`config.mk`:
```
export PLATFORM = ihp-sg13g2
export DESIGN_NAME = dsi_lane_feeder
export DESIGN_NICKNAME = d
export VERILOG_FILES = /design/src/rtl/dsi_lane_feeder.sv
export SDC_FILE = /design/constraint.sdc
export NUM_CORES = 1
export LEC_CHECK = 0
export BUFFER_PORTS_ARGS = -buffer_cell sg13g2_buf_2
export CAP_MARGIN = 25
export CORE_MARGIN = 30
export CORE_UTILIZATION = 35
export DETAILED_ROUTE_END_ITERATION = 6
export SYNTH_ARGS = -nofsm -noshare
export SYNTH_HDL_FRONTEND = slang
export SYNTH_SLANG_ARGS = --single-unit
```
`constraint.sdc`:
```
create_clock -name clk -period 1.7 [get_ports clk]
set_input_delay 0.34 -clock clk [delete_from_list [all_inputs] [get_ports clk]]
set_output_delay 0.34 -clock clk [all_outputs]
set_load 0.01 [all_outputs]
```
`src/rtl/dsi_lane_feeder.sv`:
```
// dsi_lane_feeder: frames repacker words into per-lane HS bursts (sync byte, data, trail).
// Defining DSI_LANE_FEEDER_BYTE_CNT_EN adds a saturating per-packet data byte counter output.
module dsi_lane_feeder #(
    parameter int         TRAIL_W   = 4,
    parameter logic [7:0] SYNC_BYTE = 8'hB8
) (
    input  logic               clk,
    input  logic               rst,
    input  logic               start,
    input  logic [1:0]         cfg_lanes,
    input  logic [TRAIL_W-1:0] cfg_trail_cycles,
    output logic               busy,
    output logic               done,
    output logic               rep_enable,
    output logic               data_req,
    input  logic [31:0]        rep_data,
    input  logic [3:0]         rep_last_strb,
    input  logic               lane_ready,
    output logic [31:0]        lane_data,
    output logic [3:0]         lane_valid
`ifdef DSI_LANE_FEEDER_BYTE_CNT_EN
    ,
    output logic [15:0]        byte_cnt
`endif
);
    typedef enum logic [2:0] {S_IDLE, S_PREP, S_SYNC, S_DATA, S_TRAIL} state_t;

    state_t             r_state;
    logic               r_prepCnt;
    logic [1:0]         r_lanes;
    logic [TRAIL_W-1:0] r_trail;
    logic [3:0]         r_laneDone;
    logic [3:0]         r_tbit;
    logic [TRAIL_W-1:0] r_cnt [4];
    logic [31:0]        r_laneData;
    logic [3:0]         r_laneValid;
    logic               r_repEn;
    logic               r_done;
    logic               w_accept;
    logic [3:0]         w_active;

    assign w_accept   = lane_ready | ~|r_laneValid;
    assign w_active   = 4'b1111 >> (2'd3 - r_lanes);
    assign busy       = (r_state != S_IDLE);
    assign done       = r_done;
    assign rep_enable = r_repEn;
    assign lane_data  = r_laneData;
    assign lane_valid = r_laneValid;
    // Lane 0 always carries the packet's final byte, so its strobe ends the request stream.
    assign data_req   = (r_state == S_DATA) & w_accept & ~rep_last_strb[0];

    always_ff @(posedge clk or posedge rst) begin
        if (rst) begin
            r_state     <= S_IDLE;
            r_prepCnt   <= 1'b0;
            r_lanes     <= '0;
            r_trail     <= '0;
            r_laneDone  <= '0;
            r_tbit      <= '0;
            for (int i = 0; i < 4; i++) r_cnt[i] <= '0;
            r_laneData  <= '0;
            r_laneValid <= '0;
            r_repEn     <= 1'b0;
            r_done      <= 1'b0;
        end else begin
            r_done <= 1'b0;
            case (r_state)
                S_IDLE: begin
                    if (start) begin
                        r_lanes    <= cfg_lanes;
                        r_trail    <= (cfg_trail_cycles == '0) ? TRAIL_W'(1) : cfg_trail_cycles;
                        r_repEn    <= 1'b1;
                        r_prepCnt  <= 1'b0;
                        r_laneDone <= '0;
                        r_tbit     <= '0;
                        for (int i = 0; i < 4; i++) r_cnt[i] <= '0;
                        r_state    <= S_PREP;
                    end
                end
                S_PREP: begin
                    if (r_prepCnt) r_state <= S_SYNC;
                    else           r_prepCnt <= 1'b1;
                end
                S_SYNC: begin
                    if (w_accept) begin
                        for (int i = 0; i < 4; i++)
                            if (w_active[i]) r_laneData[8*i +: 8] <= SYNC_BYTE;
                        r_laneValid <= w_active;
                        r_state     <= S_DATA;
                    end
                end
                S_DATA: begin
                    if (w_accept) begin
                        for (int i = 0; i < 4; i++) begin
                            if (w_active[i]) begin
                                if (!r_laneDone[i]) begin
                                    r_laneData[8*i +: 8] <= rep_data[8*i +: 8];
                                    if (rep_last_strb[i]) begin
                                        r_laneDone[i] <= 1'b1;
                                        r_tbit[i]     <= ~rep_data[8*i+7];
                                        r_cnt[i]      <= r_trail;
                                    end
                                end else if (r_cnt[i] != '0) begin
                                    r_laneData[8*i +: 8] <= {8{r_tbit[i]}};
                                    r_cnt[i]             <= r_cnt[i] - TRAIL_W'(1);
                                end else begin
                                    r_laneValid[i] <= 1'b0;
                                end
                            end
                        end
                        if (rep_last_strb[0]) r_state <= S_TRAIL;
                    end
                end
                S_TRAIL: begin
                    if (~|r_laneValid) begin
                        r_repEn <= 1'b0;
                        r_done  <= 1'b1;
                        r_state <= S_IDLE;
                    end else if (w_accept) begin
                        for (int i = 0; i < 4; i++) begin
                            if (w_active[i]) begin
                                if (r_cnt[i] != '0) begin
                                    r_laneData[8*i +: 8] <= {8{r_tbit[i]}};
                                    r_cnt[i]             <= r_cnt[i] - TRAIL_W'(1);
                                end else begin
                                    r_laneValid[i] <= 1'b0;
                                end
                            end
                        end
                    end
                end
                default: r_state <= S_IDLE;
            endcase
        end
    end

`ifdef DSI_LANE_FEEDER_BYTE_CNT_EN
    logic [15:0] r_byteCnt;
    logic [2:0]  w_newBytes;
    logic [16:0] w_cntSum;

    always_comb begin
        w_newBytes = '0;
        for (int i = 0; i < 4; i++)
            w_newBytes = w_newBytes + {2'b00, w_active[i] & ~r_laneDone[i]};
        w_cntSum = {1'b0, r_byteCnt} + {14'd0, w_newBytes};
    end

    // Only bytes taken from the repacker count; sync and trail bytes never do.
    always_ff @(posedge clk or posedge rst) begin
        if (rst)
            r_byteCnt <= '0;
        else if (r_state == S_IDLE && start)
            r_byteCnt <= '0;
        else if (r_state == S_DATA && w_accept)
            r_byteCnt <= w_cntSum[16] ? 16'hFFFF : w_cntSum[15:0];
    end

    assign byte_cnt = r_byteCnt;
`endif

endmodule

```
==> run metrics <==
Critical Path Source Type register; max incr delay on CP 0.21 ns; Inst Count DP 554; FF+latch count, synth 72; Chip Height ~200 µm; GRT overflow 0; final std cells w/o fill 582; clock slew seen by the registers of the worst setup and hold paths approximately 0.030 ns; vias in the first global route 3,784; Slew @ Worst Pin 0.384 ns; count leader, synth o21ai_1; Max VDD drop between 0.015 and 0.02 V; Worst EP arrival 1.26 ns; pwr dens 892 nW/µm²; WHS 0.201 ns; leakage 751 nW; initial DRC count around 160; cell taking the most area after synthesis dfrbpq_1; pins over their fanout limit 1; skew final 0.0194 ns; Reg2Reg Depth 6; Diodes inserted 0; slowest cell on the critical path dfrbpq_1; vias post-DR 3,589; Core Area between 15,000 and 20,000 µm²; sequential element share of the synthesized area 0.495; fmax 626 MHz; drt drc 0; CTS sink cnt 72; clk root buf buf_8; Final GP Congestion 0.526; WP data required around 1.4 ns; CTS tree built; Post-DRT Antenna Nets 0; Top FF cell, synth dfrbpq_1; global-route wire length before repair 25,800 µm; Syn Area/Cell about 16 µm²; syn nets 503; wire per inst 29.1 µm; total power 0.00773 W; final core occ 0.436; Reg-to-Reg Start lane_valid[2]$_DFFE_PP0P_; Skew-Pair Late Insertion Delay 0.30 ns; Synth top area share 0.495; GR Util All Layers 0.0553; Bufs and invs on worst path 2; post-layout net count 622; drt first pass iters 4; worst-case clock buffer depth 2; Area Overhead vs Synth 21.6%; status finished with violations; crit path kind register to primary output; Yosys Warn Count 1; reg2reg setup slack ~0.2 ns; critical path capture point type primary output; Fin Setup TNS 0 ns; Vias/cell 6.17; Crit Path Max Fanout 8; fin crit period 1.60 ns; crit path from lane_valid[2]$_DFFE_PP0P_; synthesized cell area between 7000 and 8000 µm²; # IOs 86; hpwl dp 13,800 µm; # port buffers 85; Synth cell types 34; Final Hold Fails 0; total CTS buffers 17; Site Rows 37; fraction of layout instances using a drive strength above 1 0.220; Synth top cells by count o21ai_1, dfrbpq_1, nand2_1, nor2_1, inv_1; HP Class primary input to register; MaxCap Viol Count 0; Post-Syn Instances ~460; failing checks fanout limit; Initial Utilization 0.359; Fillers 1,224; critical path cell sequence nor4_2, nor2_2, buf_1, nor3_1, buf_2; final wirelength roughly 17,000 µm; number of max-slew violations in the final report 0; ranking of synthesized cells by area dfrbpq_1, o21ai_1, nand2_1, a22oi_1, nor2_1; Die ar. roughly 40,000 µm²; initial antenna violation count 0; num tapcells 0; Die Width about 200 µm; delay-heaviest family, CP simple AND/OR/NAND/NOR gates; largest net degree at the start of global routing 17; Rel. slew slack 0.847; CP Depth 5; H-tree depth 4; reg-to-reg endpoint lane_data[16]$_DFFE_PP0P_; crit path to data_req; period utilization 0.940; final setup fails 0; RSZ-0062 raised after global routing no
## through the flow
step	instance area, µm²	worst slack (ns)
after floorplan	7130	0.421
after global placement	7850	0.221
after detailed placement	7850	0.181
after CTS	8640	0.0667
after global routing	8670	0.0305
final	8670	0.102
## kinds of logic (layout without fill, tap and decap cells)
family                 Yosys count  after routing  share of synthesized area
AND/OR/NAND/NOR                160            160                      0.195
buffers and inverters           62            187                     0.0741
multiplexers                     6              6                     0.0153
AO/OA/AOI/OAI                  156            156                      0.219
flip-flops                      72             72                      0.495
XOR/XNOR                         1              1                    0.00204
## cell usage in the layout, fill, tap and decap left out, drive strengths merged
master,instances
a21oi,33
a21o,13
nor2,44
nand2,47
buf,141
xnor2,1
inv,46
a221oi,4
a22oi,29
nand2b,9
nor3,17
or2,6
nor2b,10
and4,1
dfrbpq,72
or4,1
o21ai,77
nand3,4
or3,1
nor4,4
and2,14
nand3b,2
mux2,6
## state kept, by name, indices dropped and copies added (netlist names), 2 cells and up
signal,count
lane_data,32
lane_valid,4
r_cnt,16
r_laneDone,4
r_lanes,2
r_state,3
r_tbit,4
r_trail,4
## worst min-delay path by stage
stage / from / to / slack (ns) / cells past startpoint
2_1_floorplan: r_cnt[2]$_DFFE_PP0P_ / r_cnt[2]$_DFFE_PP0P_ / 0.27 / 2
3_5_place_dp: lane_data[28]$_DFFE_PP0P_ / lane_data[28]$_DFFE_PP0P_ / 0.28 / 2
5_1_grt: cfg_lanes[1] / r_lanes[1]$_DFFE_PP0P_ / 0.15 / 3
3_3_place_gp: lane_data[2]$_DFFE_PP0P_ / lane_data[2]$_DFFE_PP0P_ / 0.27 / 2
4_1_cts: cfg_lanes[1] / r_lanes[1]$_DFFE_PP0P_ / 0.19 / 3
6_report: cfg_lanes[1] / r_lanes[1]$_DFFE_PP0P_ / 0.20 / 3
## per-layer routing
metal | wire [µm] | track usage | share of wire
Metal2 | 8880 | 0.133 | 0.52
Metal3 | 7830 | 0.0925 | 0.46
Metal4 | 228 | 0 | 0.013
Metal5 | 30 | 0 | 0.0018
## where the power goes
part           total (W)  internal (W)  switching (W)
logic            0.00220      0.000862        0.00134
registers        0.00351       0.00317       0.000334
clock network    0.00202       0.00142       0.000599
## final cells by class
| cell class | instances | area [µm²] | area share |
|---|---|---|---|
| timing repair buffer | 124 | 1070 | 0.123 |
| multi-input combinational | 323 | 3070 | 0.354 |
| sequential | 72 | 3530 | 0.407 |
| clock inverter | 8 | 43.5 | 0.00502 |
| inverter | 38 | 209 | 0.0241 |
| clock buffer | 17 | 749 | 0.0865 |
## worst min-delay path: cells and delay by family
family                 cells  cell delay (ns)
buffers and inverters      1             0.06
AND/OR/NAND/NOR            1             0.03
AO/OA/AOI/OAI              1             0.04
## timing repair
action | in CTS | in global routing
endpoints found under the setup margin | 0 | 1
setup buffers | 0 | 3
gates resized for setup | 0 | 0
hold buffers | 0 | 0
Note: power is estimated with default switching activity, not from simulation.
